===== src/rtl/conv_window_feeder.sv =====
// conv_window_feeder: turns a raster-order pixel stream into KxK windows at a
// fixed stride, presented flattened on a valid/ready port for the MAC array.
// The last K rows live in a ring of row registers indexed by (row mod K).
// Optional build macro: CONV_FEEDER_COORD_EN adds win_row/win_col outputs.

module conv_window_feeder #(
  parameter int DATA_W = 8,
  parameter int IMG_W  = 7,
  parameter int IMG_H  = 7,
  parameter int K      = 3,
  parameter int STRIDE = 2,
  localparam int OUT_W  = (IMG_W - K) / STRIDE + 1,
  localparam int OUT_H  = (IMG_H - K) / STRIDE + 1,
  localparam int WROW_W = (OUT_H > 1) ? $clog2(OUT_H) : 1,
  localparam int WCOL_W = (OUT_W > 1) ? $clog2(OUT_W) : 1
) (
  input  logic                    clock,
  input  logic                    reset,
  input  logic                    pix_valid,
  output logic                    pix_ready,
  input  logic [DATA_W-1:0]       pix_data,
  output logic                    win_valid,
  input  logic                    win_ready,
  output logic [K*K*DATA_W-1:0]   win_data,
  output logic                    win_last,
  output logic                    frame_done
`ifdef CONV_FEEDER_COORD_EN
  ,
  output logic [WROW_W-1:0]       win_row,
  output logic [WCOL_W-1:0]       win_col
`endif
);

  localparam int COL_W    = (IMG_W > 1) ? $clog2(IMG_W) : 1;
  localparam int ROW_W    = (IMG_H > 1) ? $clog2(IMG_H) : 1;
  localparam int SLOT_W   = (K > 1) ? $clog2(K) : 1;
  localparam int W_W      = (OUT_W > 1) ? $clog2(OUT_W) : 1;
  localparam int BAND_W   = $clog2(OUT_H + 1);
  localparam int STEP_MOD = STRIDE % K;
  localparam int WIN_BITS = K * K * DATA_W;

  localparam logic [COL_W-1:0]  COL_LAST   = COL_W'(IMG_W - 1);
  localparam logic [ROW_W-1:0]  ROW_LAST   = ROW_W'(IMG_H - 1);
  localparam logic [ROW_W-1:0]  TRIG_FIRST = ROW_W'(K - 1);
  localparam logic [ROW_W-1:0]  ROW_STEP   = ROW_W'(STRIDE);
  localparam logic [SLOT_W-1:0] SLOT_LAST  = SLOT_W'(K - 1);
  localparam logic [W_W-1:0]    W_LAST     = W_W'(OUT_W - 1);
  localparam logic [BAND_W-1:0] BAND_LAST  = BAND_W'(OUT_H - 1);
  localparam logic [BAND_W-1:0] BAND_ALL   = BAND_W'(OUT_H);

  typedef enum logic [1:0] {FILL, EMIT, DONE} state_t;

  state_t              state_q, state_d;
  logic [COL_W-1:0]    col_q, col_d;
  logic [ROW_W-1:0]    row_q, row_d;
  logic [SLOT_W-1:0]   wr_slot_q, wr_slot_d;
  logic [SLOT_W-1:0]   base_slot_q, base_slot_d;
  logic [ROW_W-1:0]    trig_row_q, trig_row_d;
  logic [BAND_W-1:0]   band_q, band_d;
  logic [W_W-1:0]      w_q, w_d;
  logic                last_row_seen_q, last_row_seen_d;
  logic                pix_ready_q, pix_ready_d;
  logic                win_valid_q, win_valid_d;
  logic [WIN_BITS-1:0] win_data_q, win_data_d;
  logic                win_last_q, win_last_d;
  logic                frame_done_q, frame_done_d;
`ifdef CONV_FEEDER_COORD_EN
  logic [WROW_W-1:0]   win_row_q, win_row_d;
  logic [WCOL_W-1:0]   win_col_q, win_col_d;
`endif

  logic [DATA_W-1:0]   ring_q [K][IMG_W];
  logic [WIN_BITS-1:0] win_next;
  logic [COL_W-1:0]    sel_col;
  logic [W_W-1:0]      w_next;
  logic                pix_fire, win_fire, row_end, frame_end;
  logic                band_trigger, band_final, w_final;

  assign pix_fire     = pix_valid && pix_ready_q;
  assign win_fire     = win_valid_q && win_ready;
  assign row_end      = pix_fire && (col_q == COL_LAST);
  assign frame_end    = row_end && (row_q == ROW_LAST);
  assign band_trigger = row_end && (band_q != BAND_ALL) && (row_q == trig_row_q);
  assign band_final   = (band_q == BAND_LAST);
  assign w_final      = (w_q == W_LAST);
  assign w_next       = w_final ? '0 : w_q + 1'b1;
  assign sel_col      = (state_q == EMIT) ? COL_W'(int'(w_next) * STRIDE) : '0;

  // Ring of row buffers: each accepted pixel lands in slot (row mod K) at its column
  always_ff @(posedge clock) begin
    if (pix_fire) begin
      ring_q[wr_slot_q][col_q] <= pix_data;
    end
  end

  // Gather the window at sel_col for the current band, forwarding the pixel written this cycle
  always_comb begin
    logic [SLOT_W-1:0] rd_slot;
    logic [COL_W-1:0]  rd_col;
    win_next = '0;
    rd_slot  = '0;
    rd_col   = '0;
    for (int i = 0; i < K; i++) begin
      rd_slot = SLOT_W'((int'(base_slot_q) + i) % K);
      for (int j = 0; j < K; j++) begin
        rd_col = COL_W'(int'(sel_col) + j);
        if (pix_fire && (rd_slot == wr_slot_q) && (rd_col == col_q)) begin
          win_next[(i*K+j)*DATA_W +: DATA_W] = pix_data;
        end else begin
          win_next[(i*K+j)*DATA_W +: DATA_W] = ring_q[rd_slot][rd_col];
        end
      end
    end
  end

  // State register
  always_ff @(posedge clock or negedge reset) begin
    if (!reset) begin
      state_q <= FILL;
    end else begin
      state_q <= state_d;
    end
  end

  // Next-state logic: fill rows, emit a band of windows, then close the frame
  always_comb begin
    state_d = state_q;
    case (state_q)
      FILL: begin
        if (band_trigger) begin
          state_d = EMIT;
        end else if (frame_end) begin
          state_d = DONE;
        end
      end
      EMIT: begin
        if (win_fire && w_final) begin
          state_d = (band_final && last_row_seen_q) ? DONE : FILL;
        end
      end
      DONE:    state_d = FILL;
      default: state_d = FILL;
    endcase
  end

  // Output and counter logic: raster counters in FILL, window stepping in EMIT, clear in DONE
  always_comb begin
    int base_adv;
    col_d           = col_q;
    row_d           = row_q;
    wr_slot_d       = wr_slot_q;
    base_slot_d     = base_slot_q;
    trig_row_d      = trig_row_q;
    band_d          = band_q;
    w_d             = w_q;
    last_row_seen_d = last_row_seen_q;
    win_data_d      = win_data_q;
    win_last_d      = win_last_q;
`ifdef CONV_FEEDER_COORD_EN
    win_row_d       = win_row_q;
    win_col_d       = win_col_q;
`endif
    base_adv = int'(base_slot_q) + STEP_MOD;
    if (base_adv >= K) begin
      base_adv = base_adv - K;
    end
    case (state_q)
      FILL: begin
        if (pix_fire) begin
          if (col_q == COL_LAST) begin
            col_d = '0;
            if (row_q == ROW_LAST) begin
              row_d           = '0;
              wr_slot_d       = '0;
              last_row_seen_d = 1'b1;
            end else begin
              row_d     = row_q + 1'b1;
              wr_slot_d = (wr_slot_q == SLOT_LAST) ? '0 : wr_slot_q + 1'b1;
            end
          end else begin
            col_d = col_q + 1'b1;
          end
        end
        if (band_trigger) begin
          w_d        = '0;
          win_data_d = win_next;
          win_last_d = band_final && (W_LAST == '0);
`ifdef CONV_FEEDER_COORD_EN
          win_row_d  = WROW_W'(band_q);
          win_col_d  = '0;
`endif
        end
      end
      EMIT: begin
        if (win_fire) begin
          if (w_final) begin
            w_d         = '0;
            band_d      = band_q + 1'b1;
            base_slot_d = SLOT_W'(base_adv);
            if (!band_final) begin
              trig_row_d = trig_row_q + ROW_STEP;
            end
          end else begin
            w_d        = w_next;
            win_data_d = win_next;
            win_last_d = band_final && (w_next == W_LAST);
`ifdef CONV_FEEDER_COORD_EN
            win_col_d  = WCOL_W'(w_next);
`endif
          end
        end
      end
      DONE: begin
        col_d           = '0;
        row_d           = '0;
        wr_slot_d       = '0;
        base_slot_d     = '0;
        trig_row_d      = TRIG_FIRST;
        band_d          = '0;
        w_d             = '0;
        last_row_seen_d = 1'b0;
        win_last_d      = 1'b0;
`ifdef CONV_FEEDER_COORD_EN
        win_row_d       = '0;
        win_col_d       = '0;
`endif
      end
      default: ;
    endcase
    pix_ready_d  = (state_d == FILL);
    win_valid_d  = (state_d == EMIT);
    frame_done_d = (state_d == DONE);
  end

  // Datapath and registered handshake outputs
  always_ff @(posedge clock or negedge reset) begin
    if (!reset) begin
      col_q           <= '0;
      row_q           <= '0;
      wr_slot_q       <= '0;
      base_slot_q     <= '0;
      trig_row_q      <= TRIG_FIRST;
      band_q          <= '0;
      w_q             <= '0;
      last_row_seen_q <= 1'b0;
      pix_ready_q     <= 1'b0;
      win_valid_q     <= 1'b0;
      win_data_q      <= '0;
      win_last_q      <= 1'b0;
      frame_done_q    <= 1'b0;
`ifdef CONV_FEEDER_COORD_EN
      win_row_q       <= '0;
      win_col_q       <= '0;
`endif
    end else begin
      col_q           <= col_d;
      row_q           <= row_d;
      wr_slot_q       <= wr_slot_d;
      base_slot_q     <= base_slot_d;
      trig_row_q      <= trig_row_d;
      band_q          <= band_d;
      w_q             <= w_d;
      last_row_seen_q <= last_row_seen_d;
      pix_ready_q     <= pix_ready_d;
      win_valid_q     <= win_valid_d;
      win_data_q      <= win_data_d;
      win_last_q      <= win_last_d;
      frame_done_q    <= frame_done_d;
`ifdef CONV_FEEDER_COORD_EN
      win_row_q       <= win_row_d;
      win_col_q       <= win_col_d;
`endif
    end
  end

  assign pix_ready  = pix_ready_q;
  assign win_valid  = win_valid_q;
  assign win_data   = win_data_q;
  assign win_last   = win_last_q;
  assign frame_done = frame_done_q;
`ifdef CONV_FEEDER_COORD_EN
  assign win_row    = win_row_q;
  assign win_col    = win_col_q;
`endif

endmodule


===== config.mk =====
export PLATFORM = asap7
export DESIGN_NAME = conv_window_feeder
export DESIGN_NICKNAME = d
export VERILOG_FILES = /design/src/rtl/conv_window_feeder.sv
export SDC_FILE = /design/constraint.sdc
export NUM_CORES = 1
export LEC_CHECK = 0
export BUFFER_PORTS_ARGS = -buffer_cell BUFx2_ASAP7_75t_R
export CORE_MARGIN = 1
export CORE_UTILIZATION = 40
export CORNER = WC
export CTS_CLUSTER_DIAMETER = 20
export DETAILED_ROUTE_END_ITERATION = 16
export PLACE_DENSITY = 0.63
export SYNTH_ARGS = -nofsm -noshare
export SYNTH_HDL_FRONTEND = slang
export SYNTH_SLANG_ARGS = --single-unit

===== constraint.sdc =====
# times in ps, capacitances in fF
create_clock -name clock -period 708 [get_ports clock]
set_clock_uncertainty 10 [all_clocks]
set_input_delay 35.4 -clock clock [delete_from_list [all_inputs] [get_ports clock]]
set_output_delay 35.4 -clock clock [all_outputs]
set_load 5 [all_outputs]

==> reports/results.tsv, run 1 <==
stage	metric	value	unit
detailed_routing	num_vias	19938	
logic_synthesis	syn-cell-area	253	um2
job	max_cap_viol_count	0	
logic_synthesis	ys_types	41	
timing	slew_viol_final	0	
timing	setup_slack	25.5	ps
global_route	overflow	0	
logic_synthesis	synth_seq_area_share	33.2	%
detailed_routing	dr.pass1.iters	4	
setup_path	criticalPathCategory	flip-flop to flip-flop	
logic_synthesis	syn_area_per_cell	0.123	um2
cells_and_area	area_growth	5.87	%
clocking	clock_path_buffers	3	
setup_path	r2r_cells	7	
placed_design	place.port_buffers	87	
floorplan	start_util	40.6	%
setup_path	cp-end-kind	flip-flop	
detailed_routing	post-route-drc-count	0	
timing	setup_viol	0	
clocking	clk_pin_slew	23	ps
detailed_routing	post_drt_wl_per_cell	2.80	um
clocking	cts_root_buf	BUFx8	
cells_and_area	drive_gt1_share	34.3	%
logic_synthesis	async_reset_ff_share	35.6	%
floorplan	dieWidth	27.2	um
setup_path	cp.arrival	760	ps
hold_path	whs_path_depth	2	
placed_design	hpwl	4520	um
timing	max_freq	1470	MHz
placed_design	gp_congestion	0.576	
hold_path	hp-start	pix_data[0]	
setup_path	cp-start-kind	flip-flop	
global_route	grt_pass1_vias	16689	
clocking	insertion_delay	126	ps
logic_synthesis	synth-seq-cells	261	
timing	min_period	683	ps
setup_path	path_max_fanout	64	
hold_path	min_path_type	input port to flip-flop	
setup_path	crit_required	785	ps
pwr	peakVddDrop	2780	uV
placed_design	pre_cts_ws	63.9	ps
cells_and_area	final_cell_mix	279 x AO21x1, 195 x OA211x2, 175 x INVx1, 168 x DFFHQNx1, 163 x NAND2x1	
floorplan	die_h	27.2	um
timing	worst_pin_slew	278	ps
clocking	cts_tree	built	
cells_and_area	fin_nets	2124	
logic_synthesis	synth_top_flop_cell	DFFHQNx1	
detailed_routing	drt_iter0_drc	577	
timing	finalHoldViolations	0	
global_route	grt_pass1_wl	9670	um
detailed_routing	ant_nets	0	
setup_path	r2r_setup_slack	25	ps
pwr	total_power	0.00227	W
timing	finalCritPeriodShare	96.4	%
cells_and_area	diodes	0	
logic_synthesis	ys_warn_count	1	
detailed_routing	viasPerCell	8.47	
timing	tns	0	ps
setup_path	r2r_end	win_data[56]	
floorplan	design.die.area	738	um2
floorplan	pin_count	88	
setup_path	reg2reg_from	base_slot_q[0]	
timing	maxSlewHeadroom	13.1	%
clocking	cts.sinks	261	
timing	rsz0062_at_grt	false	
status	run_status	finished, final reports clean	
global_route	track_usage	10.3	%
pwr	p_leak	3030	nW
hold_path	hold_path_end	ring_q[1][40]	
clocking	cts_max_level	1	
floorplan	row_count	92	
cells_and_area	final_common_cell	AO21x1	
global_route	grt_start_max_net_pins	73	
pwr	pwr_density_cell	8450	nW/um2
detailed_routing	wirelength	6580	um
floorplan	core_area	624	um2
clocking	cts_inserted_buffers	17	
logic_synthesis	syn_inst	2055	
clocking	cts_setup_buffers	0	
==> kinds of logic (layout without fill, tap and decap cells) <==
family          after synthesis  count (layout)  share of synthesized area [%]
simple gates                587             587                           20.7
compound gates              813             813                           36.3
buf+inv                     386             361                           9.28
flops                       261             261                           33.2
xor+xnor                      7               7                          0.443
other cells                   1              93                         0.0173
==> state kept, by name, indices dropped and copies added (netlist names), 3 cells and up <==
register	cells
col_q	3
ring_q	168
win_data	72
row_q	3
==> final cells by class <==
class / count / area, um2
clock buffers: 27 / 6.37
clock inverters: 2 / 0.423
fillers: 3049 / 355
inverters: 178 / 7.89
multi-input cells: 1407 / 146
flip-flops and latches: 261 / 84.2
well taps: 231 / 6.74
tie cells: 93 / 4.07
repair buffers: 154 / 12.9
==> layer usage <==
layer	share of wire (%)	vias up	routed length (um)	track usage, %
M7	0	-	0	0
M2	41	11110	2700	27.4
M4	13	91	839	2.70
M3	45	1469	2940	19.1
M6	0	0	0	0
M5	1.5	0	101	1.39
M1	-	7268	-	-
==> what timing repair did <==
item / CTS / global route
hold endpoints to repair: 57 / 0
hold buffers: 6 / 0
endpoints found under the setup margin: 0 / 0
==> how the worst max path moves through the flow <==
stage / startpoint / to / slack (ps) / depth (start not counted)
after floorplan: frame_done / win_data[60] / 158 / 7
after global placement: base_slot_q[0] / win_data[37] / 78 / 7
after detailed placement: base_slot_q[0] / win_data[37] / 64 / 7
after CTS: base_slot_q[0] / win_data[37] / 57 / 7
after global routing: base_slot_q[0] / win_data[56] / 18 / 7
final: base_slot_q[0] / win_data[56] / 25 / 7
==> cell usage after synthesis, types with 23 or more instances <==
cell type | instances | area, um2
OR2x2 | 82 | 7.17
DFFASRHQNx1 | 93 | 35.3
OA22x2 | 33 | 4.81
DFFHQNx1 | 168 | 49.0
AOI21x1 | 56 | 6.53
OR3x1 | 47 | 4.11
AO222x2 | 34 | 5.95
AND3x1 | 43 | 3.76
OA21x2 | 106 | 10.8
INVx1 | 177 | 7.74
AOI211x1 | 24 | 4.20
NOR2x1 | 142 | 12.4
AND2x2 | 70 | 6.12
AO21x1 | 279 | 24.4
BUFx2 | 182 | 13.3
BUFx3 | 23 | 2.01
OA211x2 | 195 | 22.7
AO22x1 | 28 | 3.67
NAND2x1 | 163 | 14.3
==> worst max-delay path, stage by stage, from the launching register on <==
cell,delay (ps)
DFFASRHQNx1,175
INVx4,90
BUFx6f,76
OA211x2,81
AO21x1,36
AO222x2,74
NOR2x1,19
OA22x2,35
==> per-stage QoR <==
stage | hold WS (ps) | instances | util [%] | instance area, um2
3_3_place_gp | 72.4 | 2318 | 41.8 | 261
2_1_floorplan | -17.4 | 2147 | - | 257
6_report | 7.00 | 2353 | 43.0 | 268
3_5_place_dp | 73.3 | 2318 | 41.8 | 261
5_1_grt | 4.27 | 2353 | 43.0 | 268
4_1_cts | 3.68 | 2353 | 43.0 | 268
==> where the power goes <==
group | internal, W | switching (W) | total [W]
logic | 0.000617 | 0.000643 | 0.00126
registers | 0.000609 | 0.000124 | 0.000734
clock network | 0.000146 | 0.000125 | 0.000271
total | 0.00137 | 0.000891 | 0.00227
Note: power is estimated with default switching activity, not from simulation.
==> inputs of run 2 (changes only) <==
- CELL_PAD_IN_SITES_DETAIL_PLACEMENT: unset -> 1
- CELL_PAD_IN_SITES_GLOBAL_PLACEMENT: unset -> 1
- PLACE_DENSITY: 0.63 -> 0.74
- clock period: 708 -> 770 ps (I/O delays scaled with it)
==> run 2 against run 1 <==
Compared with the run above:
- wire length grew 4.7%
- first-iteration DRC count grew 0.87%
- cell count shrank 0.76%
- total power shrank 8.8%
- sequential share of layout area grew 0.35 points
- critical path depth grew 1
- clock power shrank 15%
- core utilization shrank 0.47 points
- critical path type unchanged
==> reports/results.tsv, run 2 (same netlist as run 1, synthesis figures left out) <==
stage	metric	value	unit	change
status	run_status	finished, final reports clean		
global_route	grt_pass1_wl	10200	um	+5.8%
cells_and_area	final_cell_mix	279 x AO21x1, 195 x OA211x2, 175 x INVx1, 168 x DFFHQNx1, 163 x NAND2x1		
clocking	cts.sinks	261		unchanged
cells_and_area	largest_register_ffs	168		unchanged
placed_design	gp_congestion	0.582		+0.97%
floorplan	start_util	40.6	%	unchanged
setup_path	cp_slowest_cell	DFFASRHQNx1		
setup_path	path_max_fanout	102		+59%
clocking	clk_pin_slew	28	ps	+5 ps
hold_path	min_path_type	input port to flip-flop		
clocking	insertion_delay	125	ps	about the same
detailed_routing	num_vias	19768		-0.85%
cells_and_area	top_register	ring_q		
timing	finalHoldViolations	0		unchanged
detailed_routing	post_drt_wl_per_cell	2.95	um	+5.5%
setup_path	criticalPathCategory	flip-flop to flip-flop		
global_route	overflow	0		unchanged
clocking	cts_max_level	1		unchanged
floorplan	pin_count	88		unchanged
detailed_routing	route.m3.wl	3280	um	+11%
timing	rsz0062_at_grt	false		
cells_and_area	final_common_cell	AO21x1		
placed_design	pre_cts_ws	123	ps	+59.5 ps
detailed_routing	wl_m2	2810	um	+4.1%
floorplan	die_h	27.2	um	unchanged
cells_and_area	finalInstanceArea	265	um2	-1.1%
cells_and_area	fin_nets	2106		-0.85%
cells_and_area	seq_area	84.2	um2	unchanged
detailed_routing	ant_nets	0		unchanged
setup_path	cp.arrival	746	ps	-14 ps
timing	setup_slack	102	ps	+76.3 ps
setup_path	cp-start-kind	flip-flop		
cells_and_area	n_fill_cell	3881		+27%
setup_path	reg2reg_from	base_slot_q[0]		
timing	maxSlewHeadroom	6.43	%	-6.7 points
clocking	cts_setup_buffers	0		unchanged
clocking	cts_tree	built		
setup_path	cp.buffers_inverters	2		unchanged
pwr	pwr_density_cell	7790	nW/um2	-7.8%
placed_design	placed_area	259	um2	-0.84%
cells_and_area	diodes	0		unchanged
global_route	grt_start_max_net_pins	103		+41%
timing	finalCritPeriodShare	86.8	%	-9.6 points
setup_path	startpoint	base_slot_q[0]		
global_route	track_usage	10.9	%	+0.59 points
pwr	p_leak	2940	nW	-3.0%
placed_design	hpwl	4670	um	+3.4%
floorplan	dieWidth	27.2	um	unchanged
timing	worst_pin_slew	299	ps	+21.4 ps
hold_path	hp-start	pix_data[2]		
clocking	cts_root_buf	BUFx8		
timing	tns	0	ps	unchanged
timing	slew_viol_final	0		unchanged
detailed_routing	drt_iter0_drc	582		+0.87%
timing	setup_viol	0		unchanged
detailed_routing	dr.pass1.iters	4		unchanged
detailed_routing	wl_m4	700	um	-17%
floorplan	core_area	624	um2	unchanged
clocking	clock_path_buffers	3		unchanged
pwr	total_power	0.00207	W	-8.8%
setup_path	crit_family	compound AO/OA/AOI/OAI gates		
cells_and_area	multiInputGateArea	146	um2	unchanged
job	max_cap_viol_count	0		unchanged
floorplan	design.die.area	738	um2	unchanged
cells_and_area	drive_gt1_share	33.7	%	-0.56 points
timing	max_freq	1500	MHz	+2.1%
pwr	peakVddDrop	2240	uV	-20%
setup_path	cp-end-kind	flip-flop		
global_route	grt_pass1_vias	17634		+5.7%
setup_path	slowest_delay	125	ps	-49 ps
cells_and_area	area_growth	4.70	%	
detailed_routing	wirelength	6890	um	+4.7%
placed_design	place.port_buffers	87		unchanged
timing	min_period	668	ps	-14.3 ps
detailed_routing	viasPerCell	8.47		about the same
setup_path	crit_required	848	ps	+62 ps
floorplan	row_count	92		unchanged
detailed_routing	post-route-drc-count	0		unchanged
clocking	cts_inserted_buffers	16		-1
clocking	hold_buffers	8		+2
setup_path	path_cells	BUFx3 -> BUFx6f -> OR2x2 -> OA211x2 -> AO21x1 -> AO222x2 -> NOR2x1 -> OA22x2		
run 2: changes by cell type in the layout (fill, tap and decap cells not counted), sizes merged:
| cell | before | now |
|---|---|---|
| BUF | 181 | 158 |
| INV | 179 | 185 |
| CKINVDC | 1 | 0 |
run 2: routing by layer:
layer,share of wire (%),vias up,track usage (%)
M7,0,-,0
M6,0,0,0
M4,10,67,2.12
M2,41,11336,27.5
M1,-,7232,-
M5,1.4,0,1.37
M3,48,1133,22.0
run 2: where the power goes:
group          switching, W  internal, W
clock network      0.000114     0.000117
logic              0.000593     0.000564
registers          0.000117     0.000560
run 2: final timing paths:
path / endpoint / slack [ps] / cells past startpoint
max: win_data[18] / 102 / 8
min: ring_q[2][42] / 6 / 2
max reg2reg: win_data[18] / 102 / 8
min reg2reg: win_data[31] / 74 / 1
max in group asynchronous: trig_row_q[1] / 642 / 5
min in group asynchronous: win_data[31] / 13 / 5
run 2: area by class of cell:
cell class,instances,share of cell area (%)
Clock inverter,7,0.181
Timing Repair Buffer,137,4.10
Inverter,178,2.97
Multi-Input combinational cell,1407,54.9
Clock buffer,21,2.04
Sequential cell,261,31.7
Tap cell,231,2.54
Tie cell,93,1.53
run 2: through the flow:
step / instances / utilization [%] / hold WS [ps]
after floorplan: 2147 / - / -14.3
after global placement: 2299 / 41.5 / 71.7
after detailed placement: 2299 / 41.5 / 72.3
after CTS: 2335 / 42.5 / 3.41
after global routing: 2335 / 42.5 / 3.38
final: 2335 / 42.5 / 5.85
==> inputs of run 3 (changes only) <==
==> constraint.sdc (replaced) <==
# times in ps, capacitances in fF
create_clock -name clock -period 770 [get_ports clock]
set_clock_uncertainty 10 [all_clocks]
set_input_delay 77 -clock clock [delete_from_list [all_inputs] [get_ports clock]]
set_output_delay 77 -clock clock [all_outputs]
set_load 5 [all_outputs]
==> run 3 against run 2 <==
Compared with the run above:
- non-clock buffer count grew 3
- cell count rose by 0.17%
- total power up 0.19%
- via count increased by 0.32%
- count of clock-buffer cells in the layout up 4
==> reports/results.tsv, run 3 (same netlist as run 1, synthesis figures left out) <==
stage	metric	value	unit	change
status	run_status	finished, final reports clean		
placed_design	pre_cts_ws	131	ps	+8.04 ps
global_route	overflow	0		unchanged
timing	tns	0	ps	unchanged
clocking	cts_inserted_buffers	17		+1
floorplan	start_util	40.6	%	unchanged
setup_path	path_max_fanout	40		-61%
timing	min_period	665	ps	-3.02 ps
setup_path	r2r_cells	8		unchanged
detailed_routing	post_drt_wl_per_cell	2.93	um	-0.66%
timing	worst_pin_slew	311	ps	+11.8 ps
setup_path	cp.arrival	742	ps	-3 ps
cells_and_area	area_growth	4.96	%	
timing	maxSlewHeadroom	2.75	%	-3.7 points
timing	finalCritPeriodShare	86.4	%	-0.39 points
detailed_routing	post-route-drc-count	0		unchanged
pwr	pwr_density_cell	7790	nW/um2	about the same
floorplan	die_h	27.2	um	unchanged
global_route	grt_start_max_net_pins	114		+11%
global_route	grt_pass1_vias	17484		-0.85%
floorplan	dieWidth	27.2	um	unchanged
setup_path	criticalPathCategory	flip-flop to flip-flop		
floorplan	pin_count	88		unchanged
timing	slew_viol_final	0		unchanged
setup_path	crit_required	847	ps	about the same
timing	setup_viol	0		unchanged
detailed_routing	wirelength	6850	um	-0.49%
clocking	insertion_delay	124	ps	about the same
setup_path	r2r_setup_slack	105	ps	+3 ps
setup_path	reg2reg_from	base_slot_q[0]		
cells_and_area	fin_nets	2110		+0.19%
cells_and_area	final_cell_mix	279 x AO21x1, 195 x OA211x2, 175 x INVx1, 168 x DFFHQNx1, 163 x NAND2x1		
floorplan	row_count	92		unchanged
placed_design	place.port_buffers	87		unchanged
hold_path	min_path_type	input port to asynchronous set/reset pin		
floorplan	core_area	624	um2	unchanged
cells_and_area	drive_gt1_share	33.9	%	+0.13 points
timing	max_freq	1500	MHz	+0.45%
cells_and_area	largest_register_ffs	168		unchanged
floorplan	design.die.area	738	um2	unchanged
global_route	grt_pass1_wl	10100	um	-0.99%
timing	rsz0062_at_grt	false		
detailed_routing	dr.pass1.iters	4		unchanged
clocking	cts_tree	built		
pwr	p_leak	2970	nW	+0.92%
timing	finalHoldViolations	0		unchanged
detailed_routing	drt_iter0_drc	599		+2.9%
setup_path	cp-start-kind	flip-flop		
detailed_routing	num_vias	19832		+0.32%
pwr	total_power	0.00207	W	+0.19%
clocking	cts.sinks	261		unchanged
clocking	clk_pin_slew	23	ps	-5 ps
cells_and_area	top_register	ring_q		
setup_path	r2r_end	win_data[17]		
placed_design	hpwl	4790	um	+2.4%
clocking	cts_max_level	1		unchanged
detailed_routing	ant_nets	0		unchanged
clocking	cts_root_buf	BUFx8		
placed_design	gp_congestion	0.585		+0.64%
clocking	cts_setup_buffers	0		unchanged
clocking	clock_path_buffers	3		unchanged
cells_and_area	diodes	0		unchanged
detailed_routing	viasPerCell	8.48		+0.15%
job	max_cap_viol_count	0		unchanged
cells_and_area	final_common_cell	AO21x1		
timing	setup_slack	105	ps	+3.02 ps
pwr	peakVddDrop	2090	uV	-6.9%
global_route	track_usage	10.8	%	-0.12 points
setup_path	cp-end-kind	flip-flop		
## run 3: where the power goes
part           leakage (nW)  internal, W  switching, W  total (W)
combinational          2080     0.000563      0.000589    0.00115
sequential              755     0.000560      0.000119   0.000680
clock                   127     0.000124      0.000114   0.000238
total                  2970      0.00125      0.000822    0.00207
## run 3: worst max-delay path by stage
stage / start / endpoint / slack, ps / cells past startpoint
2_1_floorplan: frame_done / win_data[60] / 220 / 7
3_3_place_gp: base_slot_q[0] / win_data[35] / 141 / 6
5_1_grt: base_slot_q[0] / win_data[36] / 103 / 7
4_1_cts: base_slot_q[0] / win_data[62] / 126 / 8
3_5_place_dp: base_slot_q[0] / win_data[20] / 131 / 8
6_report: base_slot_q[0] / win_data[17] / 105 / 8
## run 3: critical path: stages (launching register included)
cell         delay, ps
DFFASRHQNx1        167
BUFx6f              77
BUFx5               81
OR2x2               52
OA211x2             53
AO21x1              39
AO222x2             69
NOR2x1              19
OA22x2              36
## run 3: timing repair
| item | in CTS | in global routing |
|---|---|---|
| hold buffers | 3 | 0 |
| endpoints found under the hold margin | 38 | 0 |
| resized for setup | 0 | 0 |
## run 3: metrics by stage
stage / hold WS, ps / instance area, um2 / util [%] / cells
5_1_grt: 5.59 / 266 / 42.6 / 2339
3_3_place_gp: 73.8 / 260 / 41.6 / 2307
4_1_cts: 4.90 / 266 / 42.6 / 2339
6_report: 8.11 / 266 / 42.6 / 2339
3_5_place_dp: 73.6 / 260 / 41.6 / 2307
2_1_floorplan: 24.2 / 257 / - / 2147
## run 3: layer usage
metal	vias up	routed length (um)	GRT usage, %
M1	7240	-	-
M2	11363	2830	27.7
M3	1139	3230	21.4
M4	90	702	2.14
M5	0	90	1.22
M6	0	0	0
M7	-	0	0
## run 3: final cells by class
cell class | count | area (um2)
clock buffer | 25 | 5.86
clock inverter | 4 | 0.292
fill | 3901 | 358
inverter | 178 | 7.89
multi-input combinational | 1407 | 146
sequential | 261 | 84.2
tap | 231 | 6.74
tie | 93 | 4.07
timing repair buffer | 140 | 11.3
